[src/rtl/div_arb_pkg.sv]
// Shared types and constants for the divider arbiter: FSM state encoding,
// operand/word widths and the default watchdog limit.
package div_arb_pkg;

    localparam int DIVIDEND_W             = 10;
    localparam int DIVISOR_W              = 5;
    localparam int WORD_W                 = 5;
    localparam int DEFAULT_TIMEOUT_CYCLES = 63;

    typedef enum logic [2:0] {
        IDLE,
        LOAD_HI,
        LOAD_LO,
        LOAD_DIV,
        WAIT_DONE,
        READ_REM,
        RESP
    } state_t;

endpackage

[src/rtl/rr_arbiter2.sv]
// Two-way round-robin arbiter: on a tie the requester that was not served last wins.
module rr_arbiter2 (
    input  logic [1:0] req,
    input  logic       last,
    output logic [1:0] grant,
    output logic       id
);

    // NOTE: every output gets a default before the case so no path leaves one unassigned (no latch).
    always_comb begin
        grant = 2'b00;
        id    = 1'b0;
        case (req)
            2'b01: begin
                grant = 2'b01;
                id    = 1'b0;
            end
            2'b10: begin
                grant = 2'b10;
                id    = 1'b1;
            end
            2'b11: begin
                id    = ~last;
                grant = last ? 2'b01 : 2'b10;
            end
            default: ;
        endcase
    end

endmodule

[src/rtl/divider_arbiter.sv]
// Shares one 10-by-5 serial divider between two requesters and returns tagged results.
// Define DIV_ARB_TIMEOUT_EN to add a WAIT_DONE watchdog of TIMEOUT_CYCLES cycles.
module divider_arbiter
    import div_arb_pkg::*;
#(
    parameter int TIMEOUT_CYCLES = DEFAULT_TIMEOUT_CYCLES
) (
    input  logic                  clk,
    input  logic                  rst,
    input  logic                  req0,
    input  logic [DIVIDEND_W-1:0] dividend0,
    input  logic [DIVISOR_W-1:0]  divisor0,
    output logic                  ack0,
    input  logic                  req1,
    input  logic [DIVIDEND_W-1:0] dividend1,
    input  logic [DIVISOR_W-1:0]  divisor1,
    output logic                  ack1,
    output logic                  rsp_valid,
    output logic                  rsp_id,
    output logic [WORD_W-1:0]     rsp_quot,
    output logic [WORD_W-1:0]     rsp_rem,
    output logic                  rsp_ov,
    output logic                  rsp_dbz,
    output logic                  rsp_timeout,
    output logic                  div_start,
    output logic [WORD_W-1:0]     div_data,
    input  logic                  div_done,
    input  logic                  div_ov,
    input  logic                  div_dbz,
    input  logic [WORD_W-1:0]     div_dout
);

    state_t                state, state_next;
    logic [1:0]            grant;
    logic                  win_id;
    logic                  last_id;
    logic                  served_any;
    logic                  timeout_hit;
    logic                  op_id;
    logic [DIVIDEND_W-1:0] op_dividend;
    logic [DIVISOR_W-1:0]  op_divisor;
    logic [DIVIDEND_W-1:0] win_dividend;
    logic [DIVISOR_W-1:0]  win_divisor;
    logic [WORD_W-1:0]     quot_q;
    logic                  ov_q;
    logic                  dbz_q;

    // Until someone has been served, report requester 1 as last so requester 0 wins the first tie.
    rr_arbiter2 u_arb (
        .req   ({req1, req0}),
        .last  (served_any ? last_id : 1'b1),
        .grant (grant),
        .id    (win_id)
    );

    assign win_dividend = grant[1] ? dividend1 : dividend0;
    assign win_divisor  = grant[1] ? divisor1  : divisor0;

`ifdef DIV_ARB_TIMEOUT_EN
    localparam int CNT_W = $clog2(TIMEOUT_CYCLES + 1);
    logic [CNT_W-1:0] wait_cnt;

    assign timeout_hit = (state == WAIT_DONE) && !div_done
                         && (wait_cnt == CNT_W'(TIMEOUT_CYCLES - 1));

    always_ff @(posedge clk or posedge rst) begin
        if (rst)                     wait_cnt <= '0;
        else if (state == LOAD_DIV)  wait_cnt <= '0;
        else if (state == WAIT_DONE) wait_cnt <= wait_cnt + 1'b1;
    end
`else
    assign timeout_hit = 1'b0;
`endif

    // NOTE: flops use non-blocking assignments so every register samples pre-edge values.
    always_ff @(posedge clk or posedge rst) begin
        if (rst) state <= IDLE;
        else     state <= state_next;
    end

    always_comb begin
        state_next = state;
        case (state)
            IDLE:      if (|grant) state_next = LOAD_HI;
            LOAD_HI:   state_next = LOAD_LO;
            LOAD_LO:   state_next = LOAD_DIV;
            LOAD_DIV:  state_next = WAIT_DONE;
            WAIT_DONE: begin
                if (div_done)         state_next = READ_REM;
                else if (timeout_hit) state_next = RESP;
            end
            READ_REM:  state_next = RESP;
            RESP:      state_next = IDLE;
            default:   state_next = IDLE;
        endcase
    end

    // Outputs are registered: each is loaded on the edge that enters the state it belongs to.
    always_ff @(posedge clk or posedge rst) begin
        if (rst) begin
            ack0        <= 1'b0;
            ack1        <= 1'b0;
            div_start   <= 1'b0;
            div_data    <= '0;
            rsp_valid   <= 1'b0;
            rsp_id      <= 1'b0;
            rsp_quot    <= '0;
            rsp_rem     <= '0;
            rsp_ov      <= 1'b0;
            rsp_dbz     <= 1'b0;
            rsp_timeout <= 1'b0;
            op_id       <= 1'b0;
            op_dividend <= '0;
            op_divisor  <= '0;
            quot_q      <= '0;
            ov_q        <= 1'b0;
            dbz_q       <= 1'b0;
            last_id     <= 1'b0;
            served_any  <= 1'b0;
        end else begin
            ack0      <= 1'b0;
            ack1      <= 1'b0;
            div_start <= 1'b0;
            div_data  <= '0;
            rsp_valid <= 1'b0;
            case (state)
                IDLE: if (|grant) begin
                    op_id       <= win_id;
                    op_dividend <= win_dividend;
                    op_divisor  <= win_divisor;
                    ack0        <= grant[0];
                    ack1        <= grant[1];
                    div_start   <= 1'b1;
                    div_data    <= win_dividend[DIVIDEND_W-1:WORD_W];
                end
                LOAD_HI: div_data <= op_dividend[WORD_W-1:0];
                LOAD_LO: div_data <= op_divisor;
                WAIT_DONE: begin
                    if (div_done) begin
                        quot_q <= div_dout;
                        ov_q   <= div_ov;
                        dbz_q  <= div_dbz;
                    end else if (timeout_hit) begin
                        rsp_valid   <= 1'b1;
                        rsp_id      <= op_id;
                        rsp_quot    <= '0;
                        rsp_rem     <= '0;
                        rsp_ov      <= 1'b0;
                        rsp_dbz     <= 1'b0;
                        rsp_timeout <= 1'b1;
                    end
                end
                READ_REM: begin
                    rsp_valid   <= 1'b1;
                    rsp_id      <= op_id;
                    rsp_quot    <= quot_q;
                    rsp_rem     <= div_dout;
                    rsp_ov      <= ov_q;
                    rsp_dbz     <= dbz_q;
                    rsp_timeout <= 1'b0;
                end
                RESP: begin
                    last_id    <= op_id;
                    served_any <= 1'b1;
                end
                default: ;
            endcase
        end
    end

endmodule

[config.mk]
export PLATFORM = ihp-sg13g2
export DESIGN_NAME = divider_arbiter
export DESIGN_NICKNAME = d
export VERILOG_FILES = /design/src/rtl/div_arb_pkg.sv /design/src/rtl/rr_arbiter2.sv /design/src/rtl/divider_arbiter.sv
export SDC_FILE = /design/constraint.sdc
export NUM_CORES = 1
export LEC_CHECK = 0
export BUFFER_PORTS_ARGS = -buffer_cell sg13g2_buf_2
export CORE_MARGIN = 18
export CORE_UTILIZATION = 46
export CTS_BUF_LIST = sg13g2_buf_16
export DETAILED_ROUTE_END_ITERATION = 16
export PLACE_DENSITY_LB_ADDON = 0.12
export SYNTH_ARGS = -nofsm -noshare
export SYNTH_HDL_FRONTEND = slang
export SYNTH_SLANG_ARGS = --single-unit
[constraint.sdc]
create_clock -name clk -period 1.1 [get_ports clk]
set_input_delay 0.055 -clock clk [delete_from_list [all_inputs] [get_ports clk]]
set_output_delay 0.055 -clock clk [all_outputs]
set_load 0.01 [all_outputs]
==> results_dict.tcl, run 1 <==
set metrics [dict create \
    status "complete, no violations" \
    routed-wl-metal4_um 34 \
    setup_tns_ps 0 \
    first_global_vias 1524 \
    fp.dieH_um 124 \
    relSlewSlack_pct 90.7 \
    synth_common_cells "dfrbpq_1, mux2_1, nor2b_1" \
    syn_area_per_cell_um2 24.1 \
    cts.sinks 45 \
    synth.distinct_cells 24 \
    wl_metal2_um 3670 \
    yosysMostFrequentCell "dfrbpq_1" \
    hold_ws_ps 87.7 \
    io_pins 65 \
    synth_area_leaders "dfrbpq_1, mux2_1, nor2b_1, a22oi_1, buf_8" \
    cpPeakStageDelay_ps 220 \
    grt_usage_pct 5.96 \
    rsz0062_at_grt "false" \
    fmax_ghz 1.01 \
    cellPowerDensity_nw_per_um2 1450 \
    syn_inst 149 \
    period_share_pct 89.8 \
    layout.nets 281 \
    syn_area_um2 3600 \
    fin_crit_ps 988 \
    dieWidth_um 124 \
    clk_pin_slew_worst_paths_ps 20 \
    drv_slew 0 \
    clkLatencyLatePin_ps 160 \
    tightest_slew_ps 234 \
    cp-end-kind "flip-flop" \
    drt_wl_total_um 6420 \
    drc 0 \
    setup_viol 0 \
    hold_buffers 0 \
    hp-class "input pin to flip-flop" \
    hpwl_um 5180 \
    ys_warn_count 1 \
    yosysTopAreaCell "dfrbpq_1" \
    seq_area_frac_synth_pct 61.3 \
    gr-total-overflow 0 \
    metal3WireLength_um 2720 \
    route.vias.total 1328 \
    cts_tree "built" \
    drive_above_1_share_pct 34.6 \
    synth_top_area_share_pct 61.3 \
    path_class "flip-flop to flip-flop" \
    area_growth_pct 30.3 \
    cts_max_level 3 \
    place.gp.congestion 0.528 \
    numCtsBuffers 9 \
    drtIter0Drc 73 \
    grt_pass1_wl_um 9990 \
    start_kind "flip-flop" \
    syn_nets 191 \
    n_fill_cell 380 \
    die-area_um2 15500 \
    peakVddDrop_uv 6920 \
    p_leak_nw 224 \
    taps 0 \
    coreArea_um2 7640 \
    crit_chain "or3_1 -> nor2_2 -> buf_4 -> mux2_1" \
    cts_root_buf "buf_16" \
    antenna_found_initial 0 \
    io_buffer_count 63 \
    crit_path_max_fanout 8 \
    vias_per_cell 5.53 \
    dr.pass1.iters 4 \
    ant_nets 0 \
    yosys_most_used_dff "dfrbpq_1" \
    r2r_slack_ps 110 \
    antenna_cells 0 \
    synth_seq_cells 45 \
    skew_ps 2.51 \
    clockBufferDepth 2 \
    cp_data_arrival_time_ps 1030 \
    fin_ws_ps 112 \
    core.rowCount 23 \
    critical_path_required_ps 1140 \
    drv_fanout 0 \
    avgRoutedWirePerCell_um 26.7 \
    start_util_pct 47.1 \
    cap_violations 0 \
    dp_slack_ps 8.39 \
    slowest_stage "dfrbpq_1" \
    grt_max_degree 9 \
    hold_violations 0 \
]
## worst paths after layout
kind,cells after the start,endpoint,start
worst min-delay path,3,state[0]$_DFFE_PP0P_,div_done
worst min register to register,1,served_any$_DFFE_PP0P_,served_any$_DFFE_PP0P_
min in group asynchronous,2,quot_q[4]$_DFFE_PP0P_,rst
worst max-delay path,4,op_divisor[4]$_DFFE_PP0P_,state[1]$_DFFE_PP0P_
max in group asynchronous,4,rsp_rem[2]$_DFFE_PP0P_,rst
worst max register to register,4,op_divisor[4]$_DFFE_PP0P_,state[1]$_DFFE_PP0P_
## logic make-up (layout without fill, tap and decap cells)
group / Yosys count / in the layout / share of synthesized area, %
AND/OR/NAND/NOR: 31 / 31 / 8.32
flip-flops: 45 / 45 / 61.3
multiplexers: 41 / 41 / 20.7
other: 1 / 1 / 0.202
AO/OA/AOI/OAI: 19 / 19 / 5.54
buffers and inverters: 12 / 103 / 3.98
## metrics by stage
stage	util (%)	power, mW	cell area, µm²	std cells
after detailed placement	55.0	5.12	4200	223
after floorplan	-	4.63	3600	149
after global placement	55.0	5.06	4200	223
after CTS	60.6	6.82	4630	235
final	61.4	6.79	4690	240
after global routing	61.4	7.10	4690	240
## power by group
| group | total, mW | internal [mW] | switching, mW |
|---|---|---|---|
| clock | 1.68 | 1.19 | 0.480 |
| combinational | 1.60 | 0.944 | 0.658 |
| sequential | 3.51 | 3.28 | 0.232 |
## worst max-delay path: cells and delay by family (launching register included)
family	cells	cell delay [ps]
and+or+nand+nor	2	320
buffers and inverters	1	160
DFF	1	220
muxes	1	170
## layer usage
metal   share of wire [%]  global-route usage (%)  up-vias
Metal1                  -                       -      739
Metal2                 57                    15.8      584
Metal3                 42                    8.93        5
Metal4               0.53                       0        0
Metal5                  0                       0        -
## cell usage in the layout (no fill, tap or decap)
| cell type | Yosys | layout |
|---|---|---|
| buf_2 | 0 | 64 |
| dfrbpq_1 | 45 | 45 |
| mux2_1 | 41 | 41 |
| buf_1 | 3 | 19 |
| nor2b_1 | 14 | 14 |
| a22oi_1 | 10 | 10 |
| buf_16 | 0 | 9 |
| inv_1 | 4 | 7 |
| o21ai_1 | 6 | 6 |
| nand2b_1 | 4 | 4 |
| buf_4 | 2 | 3 |
| nand2_2 | 2 | 2 |
| nor2_2 | 2 | 2 |
| nand3b_1 | 2 | 2 |
| nor2_1 | 1 | 1 |
| a21o_1 | 1 | 1 |
| a21oi_1 | 1 | 1 |
| nor3_1 | 1 | 1 |
| or2_1 | 1 | 1 |
| or3_1 | 1 | 1 |
| a21oi_2 | 1 | 1 |
| nor2b_2 | 1 | 1 |
| nand2_1 | 1 | 1 |
| and2_1 | 1 | 1 |
| tielo | 1 | 1 |
| buf_8 | 3 | 1 |
## registers in the layout, summed over array words and instances (netlist names)
| name | count |
|---|---|
| div_data | 5 |
| op_dividend | 5 |
| op_divisor | 5 |
| quot_q | 5 |
| rsp_quot | 5 |
| rsp_rem | 5 |
| state | 3 |
| ack0 | 1 |
| ack1 | 1 |
| dbz_q | 1 |
| div_start | 1 |
| last_id | 1 |
| op_id | 1 |
| ov_q | 1 |
| rsp_dbz | 1 |
| rsp_id | 1 |
| rsp_ov | 1 |
| rsp_valid | 1 |
| served_any | 1 |
## timing repair
item	in CTS	in global routing
setup endpoints to repair	0	15
resized for setup	0	1
setup buffers	0	5
## area by class of cell
class / instances / area (µm²) / area share (%)
Clock buffer: 9 / 408 / 8.71
Tie cell: 1 / 7.26 / 0.155
Inverter: 4 / 21.8 / 0.465
Timing Repair Buffer: 87 / 786 / 16.8
Clock inverter: 3 / 16.3 / 0.348
Multi-Input combinational cell: 91 / 1240 / 26.5
Sequential cell: 45 / 2200 / 47.0
(Power assumes the default switching activity.)
==> run 2: changes to the inputs <==
Settings changed: CAP_MARGIN set to 20, MAX_ROUTING_LAYER set to Metal4.
==> results_dict.tcl, run 2 (same netlist as run 1, synthesis figures left out) <==
set metrics [dict create \
    p_sw_mw 1.37 \
    n_fill_cell 379 \
    fmax_ghz 1.01 \
    layout.nets 280 \
    cts.sinks 45 \
    critical_path_required_ps 1120 \
    cts_root_buf "buf_16" \
    grt_pass1_wl_um 10000 \
    switching_share_pct 20.2 \
    drtIter0Drc 73 \
    core.rowCount 23 \
    routed-wl-metal4_um 44 \
    taps 0 \
    regArea_um2 2200 \
    hold_violations 0 \
    p_clk_share_pct 24.7 \
    dr.pass1.iters 4 \
    hp-class "input pin to flip-flop" \
    period_share_pct 90.1 \
    reg2reg_depth 6 \
    peakVddDrop_uv 6980 \
    grt_usage_pct 8.31 \
    start_util_pct 47.1 \
    cpPeakStageDelay_ps 180 \
    clockBufferDepth 2 \
    die-area_um2 15500 \
    place.gp.congestion 0.658 \
    cp-end-kind "flip-flop" \
    vias_per_cell 5.57 \
    p_leak_nw 224 \
    path_delay_family "compound AO/OA/AOI/OAI gates" \
    antenna_found_initial 0 \
    relSlewSlack_pct 90.8 \
    path_class "flip-flop to flip-flop" \
    crit_chain "nand2b_1 -> a21oi_2 -> buf_4 -> buf_1 -> a22oi_1 -> o21ai_1" \
    pwr-share-seq_pct 51.7 \
    wl_metal2_um 3650 \
    whs_path_depth 3 \
    power.share.combinational_pct 23.6 \
    hpwl_um 5180 \
    skew_ps 1.85 \
    drt_wl_total_um 6420 \
    setup_viol 0 \
    metal3WireLength_um 2720 \
    final_cell_mix "buf_2, dfrbpq_1, mux2_1" \
    numCtsBuffers 9 \
    area_growth_pct 30.1 \
    avgRoutedWirePerCell_um 26.8 \
    rsz0062_at_grt "false" \
    start_kind "flip-flop" \
    io_pins 65 \
    cap_violations 0 \
    fin_util_pct 61.3 \
    crit_path_max_fanout 8 \
    multi_input_area_um2 1240 \
    final_common_cell "buf_2" \
    io_buffer_count 63 \
    fp.dieH_um 124 \
    drive_above_1_share_pct 34.7 \
    drv_slew 0 \
    route.vias.total 1331 \
    p_int_mw 5.41 \
    cellPowerDensity_nw_per_um2 1450 \
    cts_max_level 3 \
    crit_buf_inv 2 \
    status "complete, no violations" \
    first_global_vias 1529 \
    power_mw 6.79 \
    dieWidth_um 124 \
    cp_data_arrival_time_ps 1010 \
    hold_buffers 0 \
    gr-total-overflow 0 \
    crit_cells 6 \
    cts_tree "built" \
    ant_nets 0 \
    fin_crit_ps 992 \
    grt_max_degree 9 \
    drv_fanout 0 \
    coreArea_um2 7640 \
    setup_tns_ps 0 \
    tightest_slew_ps 230 \
    slowest_stage "dfrbpq_1" \
    hold_ws_ps 87.9 \
    clkLatencyLatePin_ps 160 \
    antenna_cells 0 \
    clk_pin_slew_worst_paths_ps 20 \
    drc 0 \
]
run 2: cell types whose count changed in the layout (fill, tap and decap cells not counted):
cell,delta
buf_1,-1
run 2: worst register-to-register path: cells and delay by family, from the launching register on:
kind	cells	stage delay, ps
AOI/OAI and AO/OA	3	320
buffers and inverters	2	250
DFF	1	180
and+or+nand+nor	1	110
run 2: what timing repair did:
action | CTS | global route
setup buffers | 0 | 4
endpoints found under the setup margin | 0 | 15
resized for setup | 0 | 1
run 2: final cells by class:
class	count	share of cell area (%)
clock buffer	9	8.72
clock inverter	3	0.349
inverter	4	0.465
multi-input combinational	91	26.6
sequential	45	47.1
tie	1	0.155
timing repair buffer	86	16.6
run 2: power by group through the flow:
stage               combinational (mW)  sequential, mW  clock, mW
finish                            1.60            3.51       1.68
global route                      1.77            3.58       1.75
CTS                               1.60            3.52       1.69
detailed placement                1.59            3.54          0
global placement                  1.56            3.50          0
floorplan                         1.09            3.54          0
run 2: routing by layer:
layer / share of wire, % / GRT usage (%) / vias up
Metal1: - / - / 739
Metal2: 57 / 15.7 / 584
Metal3: 42 / 8.96 / 8
Metal4: 0.69 / 0 / 0
Metal5: 0 / - / -
run 2: path summary, 6_finish.rpt:
kind                                         from                     end  slack (ps)
hold reg to reg            served_any$_DFFE_PP0P_  served_any$_DFFE_PP0P_         300
min in group asynchronous                     rst   quot_q[4]$_DFFE_PP0P_         230
hold / removal                           div_done    state[0]$_DFFE_PP0P_          90
setup reg to reg              last_id$_DFFE_PP0P_   div_data[0]$_DFF_PP0_         110
setup / recovery              last_id$_DFFE_PP0P_   div_data[0]$_DFF_PP0_         110
max in group asynchronous                     rst  rsp_rem[2]$_DFFE_PP0P_         540
run 2: metrics by stage:
step,cell area [µm²],cells,setup WS [ps]
finish,4680,239,108
global placement,4200,223,94.7
CTS,4630,235,0.224
global route,4680,239,28.5
floorplan,3600,149,51.6
detailed placement,4200,223,8.39
==> run 3: changes to the inputs <==
Settings changed: ABC_AREA set to 1, CORE_UTILIZATION 46 to 47, SKIP_LAST_GASP set to 1.
==> results_dict.tcl, run 3 <==
set metrics [dict create \
    status "complete, no violations" \
    crit_chain "inv_1 -> nor3_2 -> buf_8 -> buf_1 -> mux2_1" \
    setup_tns_ps 0 \
    avgRoutedWirePerCell_um 19.9 \
    p_int_mw 5.04 \
    clkLatencyLatePin_ps 160 \
    syn_area_um2 3850 \
    hpwl_um 5370 \
    synth_area_leaders "dfrbpq_1, nand2_1, nand3_1, inv_1, mux2_1" \
    gr-total-overflow 0 \
    seq_area_frac_synth_pct 57.3 \
    numCtsBuffers 9 \
    cts_resized 0 \
    antenna_cells 0 \
    period_share_pct 91.0 \
    regArea_um2 2200 \
    start_util_pct 49.3 \
    setup_viol 0 \
    syn_nets 278 \
    synth_top_area_share_pct 57.3 \
    hp-class "input pin to flip-flop" \
    power_mw 6.49 \
    grt_pass1_wl_um 10700 \
    cp_data_arrival_time_ps 1040 \
    critical_path_required_ps 1140 \
    clockBufferDepth 2 \
    antenna_found_initial 0 \
    multi_input_area_um2 1210 \
    cap_violations 0 \
    first_global_vias 1811 \
    syn_area_per_cell_um2 16.3 \
    hold_violations 0 \
    slowest_stage "dfrbpq_1" \
    cts_root_buf "buf_16" \
    switching_share_pct 22.4 \
    cts_max_level 3 \
    crit_path_max_fanout 8 \
    power.share.combinational_pct 21.7 \
    synth_common_cells "nand2_1, dfrbpq_1, inv_1" \
    place.gp.congestion 0.614 \
    path_class "flip-flop to flip-flop" \
    io_pins 65 \
    drc 0 \
    peakVddDrop_uv 10000 \
    io_buffer_count 63 \
    start_kind "flip-flop" \
    fmax_ghz 0.999 \
    pwr-share-seq_pct 52.5 \
    grt_usage_pct 8.28 \
    final_common_cell "buf_2" \
    cts_setup_buffers 0 \
    p_leak_nw 211 \
    drive_above_1_share_pct 25.5 \
    cpPeakStageDelay_ps 240 \
    dp_slack_ps 105 \
    fin_ws_ps 98.5 \
    yosysMostFrequentCell "nand2_1" \
    dieWidth_um 126 \
    yosys_most_used_dff "dfrbpq_1" \
    cellPowerDensity_nw_per_um2 1320 \
    clk_pin_slew_worst_paths_ps 20 \
    hold_buffers 0 \
    layout.nets 370 \
    rsz0062_at_grt "false" \
    n_fill_cell 419 \
    tightest_slew_ps 230 \
    fin_crit_ps 1000 \
    p_sw_mw 1.45 \
    drv_fanout 0 \
    synth.distinct_cells 26 \
    grt_max_degree 9 \
    cts.sinks 45 \
    die-area_um2 16000 \
    syn_inst 236 \
    ys_warn_count 1 \
    fp.dieH_um 126 \
    cp-end-kind "flip-flop" \
    p_clk_share_pct 25.8 \
    final_cell_mix "buf_2, nand2_1, inv_1, dfrbpq_1, nand3_1" \
    core.rowCount 23 \
    ant_nets 0 \
    skew_ps 2.53 \
    drv_slew 0 \
    route.vias.total 1653 \
    taps 0 \
    area_growth_pct 27.8 \
    vias_per_cell 5.02 \
    yosysTopAreaCell "dfrbpq_1" \
    drtIter0Drc 39 \
    coreArea_um2 7800 \
    cts_tree "built" \
    relSlewSlack_pct 90.8 \
    dr.pass1.iters 4 \
    drt_wl_total_um 6540 \
    synth_seq_cells 45 \
]
## run 3: power by group through the flow
stage / Clock [mW] / Sequential (mW) / Combinational, mW
3_3_place_gp: 0 / 3.42 / 1.41
2_1_floorplan: 0 / 3.46 / 0.870
3_5_place_dp: 0 / 3.43 / 1.43
4_1_cts: 1.69 / 3.42 / 1.44
6_report: 1.67 / 3.41 / 1.41
5_1_grt: 1.75 / 3.46 / 1.60
## run 3: metal layers
| layer | up-vias | routed length, µm | global-route usage (%) |
|---|---|---|---|
| Metal5 | - | 0 | - |
| Metal1 | 962 | - | - |
| Metal4 | 0 | 7 | 0 |
| Metal2 | 687 | 3600 | 14.8 |
| Metal3 | 4 | 2930 | 9.59 |
## run 3: cell type report
type / instances / share of cell area, %
tie: 1 / 0.148
timing repair buffer: 91 / 16.4
multi-input combinational: 135 / 24.6
clock inverter: 3 / 0.332
inverter: 45 / 5.32
clock buffer: 9 / 8.31
sequential: 45 / 44.9
## run 3: kinds of logic (layout without fill, tap and decap cells)
group	Yosys count	in the layout	synth area share [%]
AND/OR/NAND/NOR	105	105	22.5
buffers and inverters	55	148	11.0
flip-flops	45	45	57.3
AO/OA/AOI/OAI	24	24	6.08
multiplexers	6	6	2.83
other	1	1	0.189
## run 3: metrics by stage
step	hold WS, ps	cells	cell area (µm²)	utilization [%]
after floorplan	166	236	3850	-
after global placement	230	317	4490	57.5
after detailed placement	238	317	4490	57.5
after CTS	64.6	329	4920	63.0
after global routing	82.0	329	4920	63.0
final	78.1	329	4920	63.0
## run 3: worst max-delay path: cells and delay by family, from the launching register on
family	cells	cell delay, ps
DFF	1	240
and+or+nand+nor	1	160
buffers and inverters	3	320
muxes	1	160
## run 3: worst paths after layout
path | startpoint | end | slack, ps | cells after the start
hold / removal | div_ov | ov_q$_DFFE_PP0P_ | 80 | 3
setup reg to reg | state[2]$_DFFE_PP0P_ | rsp_quot[1]$_DFFE_PP0P_ | 100 | 5
setup / recovery | state[2]$_DFFE_PP0P_ | rsp_quot[1]$_DFFE_PP0P_ | 100 | 5
max in group asynchronous | rst | op_dividend[0]$_DFFE_PP0P_ | 520 | 4
hold reg to reg | dbz_q$_DFFE_PP0P_ | rsp_dbz$_DFFE_PP0P_ | 280 | 2
min in group asynchronous | rst | rsp_rem[4]$_DFFE_PP0P_ | 200 | 2
